[src/rtl/matrix_pkg.sv]
// Shared types and defaults for the HUB75 matrix scan scheduler and column shifter.
package matrix_pkg;

  localparam int unsigned SCAN_BIT_DEF = 3;
  localparam int unsigned BITDEPTH_DEF = 8;

  typedef enum logic [2:0] {
    S_IDLE,
    S_FILL,
    S_BLANK,
    S_LATCH,
    S_SHOW,
    S_WAIT
  } sched_state_t;

  // Binary-code-modulation on-time of a plane, in clk cycles.
  function automatic int unsigned show_ticks(input int unsigned base, input int unsigned plane);
    return base << plane;
  endfunction

endpackage

[src/rtl/matrix_scan_index.sv]
// Next (line, plane) index: planes 0..bitdepth-1 within a line, then the next line.
module matrix_scan_index
  import matrix_pkg::*;
#(
  parameter int unsigned bitdepth = BITDEPTH_DEF,
  parameter int unsigned scan_bit = SCAN_BIT_DEF,
  localparam int unsigned PW = (bitdepth > 1) ? $clog2(bitdepth) : 1
) (
  input  logic                clk,
  input  logic                reset_b,
  input  logic                clear,
  input  logic                advance,
  output logic [scan_bit-1:0] idx_line,
  output logic [PW-1:0]       idx_plane
);

  localparam logic [PW-1:0] LAST_PLANE = PW'(bitdepth - 1);

  logic [scan_bit-1:0] line_d;
  logic [PW-1:0]       plane_d;

  // Plane wraps at bitdepth-1 explicitly; line wraps naturally at its width.
  always_comb begin
    line_d  = idx_line;
    plane_d = idx_plane;
    if (clear) begin
      line_d  = '0;
      plane_d = '0;
    end else if (advance) begin
      if (idx_plane == LAST_PLANE) begin
        plane_d = '0;
        line_d  = idx_line + scan_bit'(1);
      end else begin
        plane_d = idx_plane + PW'(1);
      end
    end
  end

  always_ff @(posedge clk or negedge reset_b) begin
    if (!reset_b) begin
      idx_line  <= '0;
      idx_plane <= '0;
    end else begin
      idx_line  <= line_d;
      idx_plane <= plane_d;
    end
  end

endmodule

[src/rtl/matrix_scheduler.sv]
// BCM scan scheduler: overlaps the shift of the next plane with display of the current one.
module matrix_scheduler
  import matrix_pkg::*;
#(
  parameter int unsigned bitdepth    = BITDEPTH_DEF,
  parameter int unsigned scan_bit    = SCAN_BIT_DEF,
  parameter int unsigned base_ticks  = 8,
  parameter int unsigned blank_ticks = 2,
  localparam int unsigned PW = (bitdepth > 1) ? $clog2(bitdepth) : 1,
  localparam int unsigned TW = $clog2(base_ticks << (bitdepth - 1)) + 1
) (
  input  logic                clk,
  input  logic                reset_b,
  input  logic                enable,
  output logic                shift_start,
  output logic [scan_bit-1:0] shift_line,
  output logic [PW-1:0]       shift_plane,
  input  logic                shift_done,
  output logic                latch,
  output logic                oe_b,
  output logic [scan_bit-1:0] select,
  output logic                frame_start
);

  localparam logic [TW-1:0] BLANK_LOAD = TW'(blank_ticks - 1);

  sched_state_t  state, state_d;
  logic [TW-1:0] timer, timer_d;
  logic          pending, pending_d;
  logic          issued, issued_d;
  logic          show_first;
  logic [PW-1:0] cur_plane;
  logic          start_d;
  logic          idx_clear, idx_adv;
  logic          issue_now;
  logic          done_ok;

  matrix_scan_index #(
    .bitdepth (bitdepth),
    .scan_bit (scan_bit)
  ) u_index (
    .clk       (clk),
    .reset_b   (reset_b),
    .clear     (idx_clear),
    .advance   (idx_adv),
    .idx_line  (shift_line),
    .idx_plane (shift_plane)
  );

  always_comb begin
    state_d   = state;
    timer_d   = timer;
    issued_d  = issued;
    start_d   = 1'b0;
    idx_clear = 1'b0;
    idx_adv   = 1'b0;
    issue_now = 1'b0;
    done_ok   = shift_done && pending;

    case (state)
      S_IDLE: begin
        if (enable) begin
          start_d   = 1'b1;
          idx_clear = 1'b1;
          state_d   = S_FILL;
        end
      end
      S_FILL, S_WAIT: begin
        if (done_ok) begin
          state_d = S_BLANK;
          timer_d = BLANK_LOAD;
        end
      end
      S_BLANK: begin
        if (timer == '0) state_d = S_LATCH;
        else             timer_d = timer - TW'(1);
      end
      S_LATCH: begin
        state_d  = S_SHOW;
        issued_d = 1'b0;
        timer_d  = TW'(show_ticks(base_ticks, 32'(cur_plane)) - 32'd1);
      end
      S_SHOW: begin
        issue_now = show_first && enable;
        if (issue_now) begin
          start_d  = 1'b1;
          idx_adv  = 1'b1;
          issued_d = 1'b1;
        end
        // A done arriving on the final cycle counts; a shift issued this very cycle cannot be done yet.
        if (timer == '0) begin
          if (!(issued || issue_now))                    state_d = S_IDLE;
          else if (issue_now || (pending && !shift_done)) state_d = S_WAIT;
          else begin
            state_d = S_BLANK;
            timer_d = BLANK_LOAD;
          end
        end else begin
          timer_d = timer - TW'(1);
        end
      end
      default: state_d = S_IDLE;
    endcase

    pending_d = pending;
    if (start_d)      pending_d = 1'b1;
    else if (done_ok) pending_d = 1'b0;
  end

  always_ff @(posedge clk or negedge reset_b) begin
    if (!reset_b) begin
      state       <= S_IDLE;
      timer       <= '0;
      pending     <= 1'b0;
      issued      <= 1'b0;
      show_first  <= 1'b0;
      cur_plane   <= '0;
      shift_start <= 1'b0;
      latch       <= 1'b0;
      oe_b        <= 1'b1;
      select      <= '0;
      frame_start <= 1'b0;
    end else begin
      state       <= state_d;
      timer       <= timer_d;
      pending     <= pending_d;
      issued      <= issued_d;
      show_first  <= (state == S_LATCH);
      shift_start <= start_d;
      latch       <= (state_d == S_LATCH);
      oe_b        <= (state_d != S_SHOW);
      frame_start <= 1'b0;
      if (state_d == S_LATCH) begin
        select      <= shift_line;
        cur_plane   <= shift_plane;
        frame_start <= (shift_line == '0) && (shift_plane == '0);
      end
    end
  end

endmodule
[config.mk]
export PLATFORM = ihp-sg13g2
export DESIGN_NAME = matrix_scheduler
export DESIGN_NICKNAME = d
export VERILOG_FILES = /design/src/rtl/matrix_pkg.sv /design/src/rtl/matrix_scan_index.sv /design/src/rtl/matrix_scheduler.sv
export SDC_FILE = /design/constraint.sdc
export NUM_CORES = 1
export LEC_CHECK = 0
export ABC_AREA = 1
export BUFFER_PORTS_ARGS = -buffer_cell sg13g2_buf_1
export CAP_MARGIN = 20
export CORE_ASPECT_RATIO = 0.9
export CORE_MARGIN = 25
export CORE_UTILIZATION = 45
export CTS_CLUSTER_SIZE = 6
export DETAILED_ROUTE_END_ITERATION = 16
export GPL_ROUTABILITY_DRIVEN = 0
export HOLD_SLACK_MARGIN = 0.08
export PLACE_DENSITY = 0.65
export SYNTH_ARGS = -nofsm -noshare
export SYNTH_HDL_FRONTEND = slang
export SYNTH_HIERARCHICAL = 1
export SYNTH_SLANG_ARGS = --single-unit
[constraint.sdc]
create_clock -name clk -period 3.79 [get_ports clk]
set_input_delay 0.5685 -clock clk [delete_from_list [all_inputs] [get_ports clk]]
set_output_delay 0.5685 -clock clk [all_outputs]
set_load 0.05 [all_outputs]
==> results_dict.tcl, run 1 <==
set metrics [dict create \
    layout.cells.most_common "nand2_1" \
    most-common-layout-cells "81 x nand2_1, 35 x inv_1, 33 x dfrbpq_1, 24 x buf_1, 12 x o21ai_1" \
    cp_cell_sequence "nor2_2, nand4_1, nor4_2, nand4_1, inv_2, nand2_1, nand2_1, inv_1, nand2_2, buf_1, nand2_1, nand2_1" \
    final_layout_size_suffix_gt1_share_pct 8.494 \
    area_delta_synth_final_pct 10.06 \
    start_util_pct 47.81 \
    hold_class "reg2reg" \
    route.detailed.drc 0 \
    final-hold-violation-count 0 \
    critical-path-max-stage-delay_ns 0.33 \
    wire_per_inst_microns 18.67 \
    cp_top_family "simple AND/OR/NAND/NOR gates" \
    clkTransAtPathRegs_ns 0.04 \
    max_cap_violations 0 \
    detailroute.via_count 1403 \
    drt-pass1-iter-count 4 \
    hold-path-cell-count 2 \
    chip_width_microns 138.5 \
    reg2reg_setup_slack_ns 1.96 \
    ys_seq_elements 33 \
    n_fill_cell 394 \
    grt_setup_unrepaired "false" \
    place.detailed.hpwl_mm 3.916 \
    worst_hold_startpoint "timer[2]$_DFFE_PN0P_" \
    drt_wl_total_mm 4.836 \
    worst_slew_margin_rel_pct 87.22 \
    clock_skew_ns 0.003115 \
    routedLengthmetal2_mm 2.451 \
    syn_avg_cell_area_sq_um 14.43 \
    pin_count 17 \
    number_of_slew_limit_violations_in_the_final_report 0 \
    die_h_microns 129.7 \
    yosysWarnings 4 \
    cts_hold_repair.buffers 0 \
    drc_marker_count_from_the_first_detailed_route_iteration 63 \
    via_count_of_the_first_global_routing_pass 1479 \
    routed-wl-metal3_mm 2.359 \
    run_status "finished clean" \
    synth_seq_area_share_pct 50.91 \
    fanout_violations 0 \
    post_cts_resize_count 0 \
    worst-setup-path-type "reg2reg" \
    finalCritPeriodShare_pct 48.25 \
    mappedNetlistNets 224 \
    grt_first_pass_wirelength_mm 8.388 \
    critical_path.most_common_cell "nand2_1" \
    r2r_start "timer[0]$_DFFE_PN0P_" \
    clk_root_buffer_cell "buf_4" \
    layout.nets 258 \
    grt_util_all_layers_pct 4.116 \
    globalRoute.totalOverflow 0 \
    finalSetupViolCount 0 \
    finalWorstPathRequiredPeriod_ns 1.829 \
    cts-root-to-sink-buffers 2 \
    num_antenna_cells 0 \
    worstSkewPairLatency_ns 0.22 \
    cts_setup_buffers 0 \
    maximum_number_of_pins_on_one_net_before_global_route_repair 9 \
    min_to "timer[2]$_DFFE_PN0P_" \
    achievable-frequency_ghz 0.5469 \
    cts-htree-levels 3 \
    critical_path_buf_inv_count 3 \
    critPathRequiredTime_ns 3.90 \
    post-route-worst-setup-slack_ns 1.961 \
    preCtsSetupSlack_ns 1.971 \
    synthesis.instances 220 \
    floorplan.die_area_sq_um 17970 \
    post_drt_via_cell_ratio 5.417 \
    worst_setup_path_start_kind "flop" \
    netlist_area_sq_um 3175 \
    tap_cells 0 \
    critical_path_peak_fanout 8 \
    antenna_found_initial 0 \
    wl_metal4_microns 24 \
    numClockSinks 33 \
    numPortBuffers 16 \
    tritoncts "done" \
    final_cell_area_sq_um 3495 \
    setup.worst_path.end_class "flop" \
    number_of_rows_created_at_floorplan 20 \
    regToRegEndpoint "timer[9]$_DFFE_PN0P_" \
    timing_worst_slew_pin_value_ns 0.3205 \
    cpMaxStageDelayCell "nand4_1" \
    core_sq_um 6641 \
    tritoncts.num_buffers 9 \
    yosysUniqueCellTypes 23 \
    worstPathArrival_ns 1.93 \
    highest_layer "Metal4" \
    dpl_cell_area_sq_um 3326 \
    antenna_violating_nets_post_route 0 \
    final_tns_setup_ns 0 \
    worstRegToRegCells 12 \
    irDropWorstVdd_uv 2655 \
    power.density_nw_per_um2 184.6 \
    p_leak_nw 209.3 \
]
worst max path at each step:
| stage | slack, ns | cells after the start | from | to |
|---|---|---|---|---|
| after global placement | 1.99 | 12 | timer[0]$_DFFE_PN0P_ | timer[7]$_DFFE_PN0P_ |
| after detailed placement | 1.97 | 12 | timer[0]$_DFFE_PN0P_ | timer[7]$_DFFE_PN0P_ |
| final | 1.96 | 12 | timer[0]$_DFFE_PN0P_ | timer[9]$_DFFE_PN0P_ |
| after floorplan | 2.34 | 12 | timer[1]$_DFFE_PN0P_ | timer[5]$_DFFE_PN0P_ |
| after global routing | 1.73 | 12 | timer[0]$_DFFE_PN0P_ | timer[3]$_DFFE_PN0P_ |
| after CTS | 1.95 | 12 | timer[0]$_DFFE_PN0P_ | timer[9]$_DFFE_PN0P_ |
synth_stat cells:
cell type / instances / share of area, %
nand2_1: 81 / 19
dfrbpq_1: 33 / 51
inv_1: 28 / 4.8
o21ai_1: 12 / 3.4
nor2_1: 11 / 2.5
nand3_1: 8 / 2.3
xnor2_1: 7 / 3.2
nor3_1: 6 / 1.7
nand2b_1: 5 / 1.4
nand2_2: 4 / 1.4
nand4_1: 4 / 1.4
nor2_2: 4 / 1.4
a21oi_1: 3 / 0.86
mux2_1: 3 / 1.7
inv_2: 2 / 0.46
nor2b_1: 2 / 0.57
a21o_1: 1 / 0.40
a21oi_2: 1 / 0.46
a221oi_1: 1 / 0.46
a22oi_1: 1 / 0.34
buf_8: 1 / 0.74
nor2b_2: 1 / 0.40
nor4_2: 1 / 0.69
logic make-up after synthesis:
| group | share of synthesized area (%) |
|---|---|
| flip-flops | 50.91 |
| AND/OR/NAND/NOR | 32.23 |
| XOR/XNOR | 3.200 |
| multiplexers | 1.714 |
| buffers and inverters | 6.000 |
| AO/OA/AOI/OAI | 5.942 |
flip-flops by register name, summed over array words and instances (netlist names), 3 cells and up:
register           flops
timer                 11
select                 3
u_index/idx_plane      3
cur_plane              3
u_index/idx_line       3
state                  3
routing by layer:
metal | GRT usage (%) | vias to the layer above
Metal5 | 0 | -
Metal3 | 7.330 | 10
Metal4 | 0 | 0
Metal1 | - | 791
Metal2 | 9.313 | 602
worst min-delay path: cells and delay by family, from the launching register on:
kind	cells	cell delay (ns)
DFF	1	0.18
and+or+nand+nor	2	0.08
stage by stage:
stage / utilization [%] / hold slack, ns / cells / total power (W)
global placement: 50.08 / 0.3018 / 243 / 0.0004754
detailed placement: 50.08 / 0.2918 / 243 / 0.0004752
CTS: 52.62 / 0.3021 / 259 / 0.0006498
finish: 52.62 / 0.2973 / 259 / 0.0006450
floorplan: - / 0.2702 / 220 / 0.0004696
global route: 52.62 / 0.3245 / 259 / 0.0006652
power breakdown:
group	total, W	internal [W]	switching (W)
Combinational	0.00000603	0.00000125	0.00000475
Sequential	0.000464	0.000464	0
Clock	0.000175	0.0000923	0.0000827
cell type report:
| type | count | area [sq um] | area share (%) |
|---|---|---|---|
| Clock buffer | 9 | 130.6 | 3.738 |
| Clock inverter | 7 | 38.10 | 1.090 |
| Inverter | 30 | 166.9 | 4.777 |
| Multi-Input combinational cell | 156 | 1368 | 39.15 |
| Sequential cell | 33 | 1617 | 46.26 |
| Timing Repair Buffer | 24 | 174.2 | 4.984 |
No activity file was read; power rests on OpenSTA's default activity.
==> run 2: changes to the inputs <==
Clock period 3.79 ns to 1.72 ns, I/O delays scaled along.
==> run 2 against run 1 <==
Setup slack worse by 1.8 ns; register-to-register slack worse by 1.8 ns; clock skew increased by 0.0019 ns; die area stayed put; largest power group unchanged.
==> results_dict.tcl, run 2 (same netlist as run 1, synthesis figures left out) <==
set metrics [dict create \
    critical-path-max-stage-delay_ns 0.22 \
    worstSkewPairLatency_ns 0.22 \
    final_tns_setup_ns 0 \
    grt_util_all_layers_pct 4.034 \
    wire_per_inst_microns 19.12 \
    cpMaxStageDelayCell "dfrbpq_1" \
    worst_setup_path_start_kind "flop" \
    floorplan.die_area_sq_um 17970 \
    numClockSinks 33 \
    multiInputGateArea_sq_um 1379 \
    tritoncts "done" \
    route.detailed.drc 0 \
    max_cap_violations 0 \
    flip_flop_count_of_the_largest_register_all_copies_and_words_added 11 \
    grt_first_pass_wirelength_mm 8.150 \
    critical_path_peak_fanout 8 \
    worst_slew_margin_rel_pct 87.50 \
    post_drt_via_cell_ratio 5.379 \
    maximum_number_of_pins_on_one_net_before_global_route_repair 9 \
    fanout_violations 0 \
    cts-htree-levels 3 \
    tap_cells 0 \
    cts-root-to-sink-buffers 2 \
    finalSetupViolCount 0 \
    antenna_found_initial 0 \
    regMostFlops "timer" \
    critPathRequiredTime_ns 1.83 \
    detailroute.via_count 1420 \
    number_of_rows_created_at_floorplan 20 \
    drc_marker_count_from_the_first_detailed_route_iteration 78 \
    start_util_pct 47.81 \
    cts_hold_repair.buffers 0 \
    area_delta_synth_final_pct 11.66 \
    via_count_of_the_first_global_routing_pass 1427 \
    most-common-layout-cells "80 x nand2_1, 35 x inv_1, 33 x dfrbpq_1, 27 x buf_1, 12 x o21ai_1" \
    clk_root_buffer_cell "buf_4" \
    layout.nets 263 \
    final-hold-violation-count 0 \
    numPortBuffers 16 \
    clkTransAtPathRegs_ns 0.04 \
    hold_class "in2reg" \
    final_layout_size_suffix_gt1_share_pct 9.848 \
    power.density_nw_per_um2 402.3 \
    chip_width_microns 138.5 \
    critical_path.most_common_cell "nand2_1" \
    grt_setup_unrepaired "false" \
    cp_cell_sequence "nor2_2, nand4_1, buf_1, nor3_2, nand2_2, nor3_1, nand3_1, nand2_1, nand2_1, nand2_2, buf_2, nand2_1, nand2_1" \
    finalWorstPathRequiredPeriod_ns 1.518 \
    p_leak_nw 201.2 \
    tritoncts.num_buffers 9 \
    antenna_violating_nets_post_route 0 \
    worst-setup-path-type "reg2reg" \
    layout.cells.most_common "nand2_1" \
    die_h_microns 129.7 \
    clock_skew_ns 0.005049 \
    preCtsSetupSlack_ns 0.08257 \
    pin_count 17 \
    irDropWorstVdd_uv 7457 \
    number_of_slew_limit_violations_in_the_final_report 0 \
    post-route-worst-setup-slack_ns 0.2020 \
    run_status "finished clean" \
    place.detailed.hpwl_mm 3.965 \
    setup.worst_path.end_class "flop" \
    p_total_w 0.001426 \
    finalCritPeriodShare_pct 88.26 \
    drt_wl_total_mm 5.047 \
    globalRoute.totalOverflow 0 \
    utilization_pct 53.39 \
    worstPathArrival_ns 1.62 \
    dpl_cell_area_sq_um 3348 \
    n_fill_cell 408 \
    register_area_sq_um 1617 \
    achievable-frequency_ghz 0.6588 \
    final_cell_area_sq_um 3545 \
    core_sq_um 6641 \
    num_antenna_cells 0 \
    drt-pass1-iter-count 4 \
    timing_worst_slew_pin_value_ns 0.3133 \
]
## run 2: cell types whose count changed in the layout (fill, tap and decap cells not counted), sizes merged
| cell | change |
|---|---|
| buf | +5 |
## run 2: cell type report
| type | instances | area share [%] |
|---|---|---|
| inverters | 30 | 4.708 |
| flip-flops and latches | 33 | 45.60 |
| clock inverters | 7 | 1.075 |
| repair buffers | 29 | 6.039 |
| clock buffers | 9 | 3.685 |
| multi-input cells | 156 | 38.89 |
## run 2: where the power goes
group          internal, W  switching, W
sequential         0.00102             0
clock             0.000203      0.000188
combinational   0.00000276     0.0000103
total              0.00123      0.000198
## run 2: worst max-delay path, delay by kind of cell (launching register included)
kind	cells	cell delay, ns
flops	1	0.22
buf+inv	2	0.27
simple gates	11	0.92
## run 2: path summary, 6_finish.rpt
check                      slack [ns]              endpoint                  from  cells past startpoint
setup reg to reg                 0.20  timer[9]$_DFFE_PN0P_  timer[0]$_DFFE_PN0P_                     13
hold / removal                   0.29   pending$_DFFE_PN0P_            shift_done                      3
hold reg to reg                  0.31  timer[2]$_DFFE_PN0P_  timer[2]$_DFFE_PN0P_                      2
max in group asynchronous        1.10    state[0]$_DFF_PN0_               reset_b                      2
setup / recovery                 0.20  timer[9]$_DFFE_PN0P_  timer[0]$_DFFE_PN0P_                     13
min in group asynchronous        0.33  timer[0]$_DFFE_PN0P_               reset_b                      1
## run 2: what timing repair did
| item | 4_1_cts | 5_1_grt |
|---|---|---|
| setup endpoints to repair | 0 | 8 |
| resized for setup | 0 | 3 |
| setup buffers | 0 | 2 |
## run 2: per-layer routing
layer | up-vias | wire length (microns) | track usage, % | share of wire (%)
Metal1 | 800 | - | - | -
Metal2 | 605 | 2631 | 9.461 | 52
Metal3 | 15 | 2334 | 6.923 | 46
Metal5 | - | 0 | 0 | 0
Metal4 | 0 | 81 | 0 | 1.6
## run 2: stage by stage
stage / hold slack (ns) / instances
final: 0.2906 / 264
after global routing: 0.2930 / 264
after CTS: 0.2814 / 262
after detailed placement: 0.2964 / 246
after global placement: 0.2998 / 246
after floorplan: 0.2702 / 220
==> run 3: changes to the inputs <==
Settings changed: CTS_BUF_LIST set to sg13g2_buf_4 sg13g2_buf_8 sg13g2_buf_16, PLACE_DENSITY 0.65 to 0.76.
==> run 3 against run 2 <==
Critical path depth up 1; total power down 0.38%; via count up 0.35%; clock power down 2%; final area up 0.72%.
==> results_dict.tcl, run 3 (same netlist as run 1, synthesis figures left out) <==
set metrics [dict create \
    run_status "finished clean" \
    drt_wl_total_mm 4.983 \
    detailroute.via_count 1425 \
    final_layout_size_suffix_gt1_share_pct 9.738 \
    setup.worst_path.end_class "flop" \
    final_cell_area_sq_um 3571 \
    p_leak_nw 206.7 \
    layout.cells.most_common "nand2_1" \
    grt_first_pass_wirelength_mm 7.920 \
    antenna_found_initial 0 \
    grt_util_all_layers_pct 3.811 \
    worst_slew_margin_rel_pct 86.55 \
    finalSetupViolCount 0 \
    drc_marker_count_from_the_first_detailed_route_iteration 58 \
    critPathRequiredTime_ns 1.82 \
    layout.nets 266 \
    flip_flop_count_of_the_largest_register_all_copies_and_words_added 11 \
    place.detailed.hpwl_mm 3.829 \
    place.detailed.instances 247 \
    finalWorstPathRequiredPeriod_ns 1.677 \
    numClockSinks 33 \
    achievable-frequency_ghz 0.5963 \
    max_cap_violations 0 \
    worst-setup-path-type "reg2reg" \
    worst_setup_path_start_kind "flop" \
    tritoncts "done" \
    num_antenna_cells 0 \
    cts-htree-levels 3 \
    irDropWorstVdd_uv 4267 \
    finalCritPeriodShare_pct 97.51 \
    pin_count 17 \
    startpoint "timer[0]$_DFFE_PN0P_" \
    via_count_of_the_first_global_routing_pass 1431 \
    final.hold.worst_slack_ns 0.2925 \
    chip_width_microns 138.5 \
    drt-pass1-iter-count 4 \
    die_h_microns 129.7 \
    worstRegToRegCells 14 \
    utilization_pct 53.77 \
    clkTransAtPathRegs_ns 0.04 \
    globalRoute.totalOverflow 0 \
    cts-root-to-sink-buffers 2 \
    maximum_number_of_pins_on_one_net_before_global_route_repair 9 \
    dpl_cell_area_sq_um 3355 \
    most-common-layout-cells "81 x nand2_1, 35 x inv_1, 33 x dfrbpq_1, 29 x buf_1, 12 x o21ai_1" \
    numPortBuffers 16 \
    start_util_pct 47.81 \
    number_of_rows_created_at_floorplan 20 \
    final-hold-violation-count 0 \
    instances_no_fill 267 \
    global_route.usage.metal2_pct 8.745 \
    power.density_nw_per_um2 398.0 \
    hold_class "in2reg" \
    post_drt_via_cell_ratio 5.337 \
    crit_path_end "timer[3]$_DFFE_PN0P_" \
    clk_root_buffer_cell "buf_4" \
    timing_worst_slew_pin_value_ns 0.3372 \
    critical_path_peak_fanout 8 \
    gr_metal3_demand_resource_pct 6.690 \
    area_delta_synth_final_pct 12.46 \
    grt_most_used_layer "Metal2" \
    floorplan.die_area_sq_um 17970 \
    clock_skew_ns 0.005844 \
    regToRegEndpoint "timer[3]$_DFFE_PN0P_" \
    worstPathArrival_ns 1.78 \
    n_fill_cell 377 \
    number_of_slew_limit_violations_in_the_final_report 0 \
    worstSkewPairLatency_ns 0.22 \
    tritoncts.num_buffers 9 \
    core_sq_um 6641 \
    tap_cells 0 \
    use_metal4_pct 0 \
    r2r_start "timer[0]$_DFFE_PN0P_" \
    antenna_violating_nets_post_route 0 \
    fanout_violations 0 \
    route.detailed.drc 0 \
    regMostFlops "timer" \
    wire_per_inst_microns 18.66 \
    reg2reg_setup_slack_ns 0.04 \
]
==> run 3: cell count changes in the layout (fill, tap and decap cells not counted), sizes merged <==
cell / previous run / this run
buf: 38 / 41
==> run 3: where the power goes <==
group	switching, W	internal (W)	total [W]
clock network	0.000182	0.000203	0.000385
logic	0.0000105	0.00000310	0.0000136
registers	0	0.00102	0.00102
==> run 3: area by class of cell <==
class / instances / area (sq um) / area share, %
multi-input combinational: 156 / 1375 / 38.52
clock buffer: 9 / 130.6 / 3.659
inverter: 30 / 166.9 / 4.675
sequential: 33 / 1617 / 45.27
clock inverter: 7 / 38.10 / 1.067
timing repair buffer: 32 / 243.1 / 6.809
==> run 3: through the flow <==
step / power (W) / setup slack [ns] / setup TNS [ns]
floorplan: 0.001035 / 0.2704 / 0
global placement: 0.001048 / 0.1092 / 0
detailed placement: 0.001048 / 0.04027 / 0
CTS: 0.001435 / 0.01421 / 0
global route: 0.001466 / -0.06344 / -0.5475
finish: 0.001421 / 0.04289 / 0
==> run 3: timing repair <==
item,in CTS,in global routing
endpoints found under the hold margin,0,0
setup buffers,0,4
resized for setup,0,3
hold buffers,0,0
setup endpoints to repair,0,10
==> run 3: worst min path at each step <==
stage | from | to | slack, ns | cells after the start
3_5_place_dp | timer[2]$_DFFE_PN0P_ | timer[2]$_DFFE_PN0P_ | 0.29 | 2
5_1_grt | reset_b | oe_b$_DFF_PN1_ | 0.31 | 1
3_3_place_gp | timer[2]$_DFFE_PN0P_ | timer[2]$_DFFE_PN0P_ | 0.28 | 2
2_1_floorplan | timer[2]$_DFFE_PN0P_ | timer[2]$_DFFE_PN0P_ | 0.27 | 2
6_report | shift_done | pending$_DFFE_PN0P_ | 0.29 | 3
4_1_cts | shift_done | pending$_DFFE_PN0P_ | 0.29 | 3
==> run 3: metal layers <==
layer | wire length [microns] | part of all wire (%) | vias to the layer above
Metal5 | 0 | 0 | -
Metal2 | 2659 | 53 | 596
Metal4 | 67 | 1.3 | 0
Metal3 | 2256 | 45 | 24
Metal1 | - | - | 805
==> run 3: worst max-delay path, cell delays in order, from the launching register on <==
cell      delay [ns]
dfrbpq_1        0.22
nor2_2          0.10
nand4_1         0.13
buf_2           0.12
nor4_2          0.13
nand4_1         0.19
buf_2           0.14
inv_2           0.04
nand2_1         0.07
nand2_1         0.08
inv_1           0.08
nand2_2         0.07
buf_4           0.12
nand2_1         0.06
nand2_1         0.04
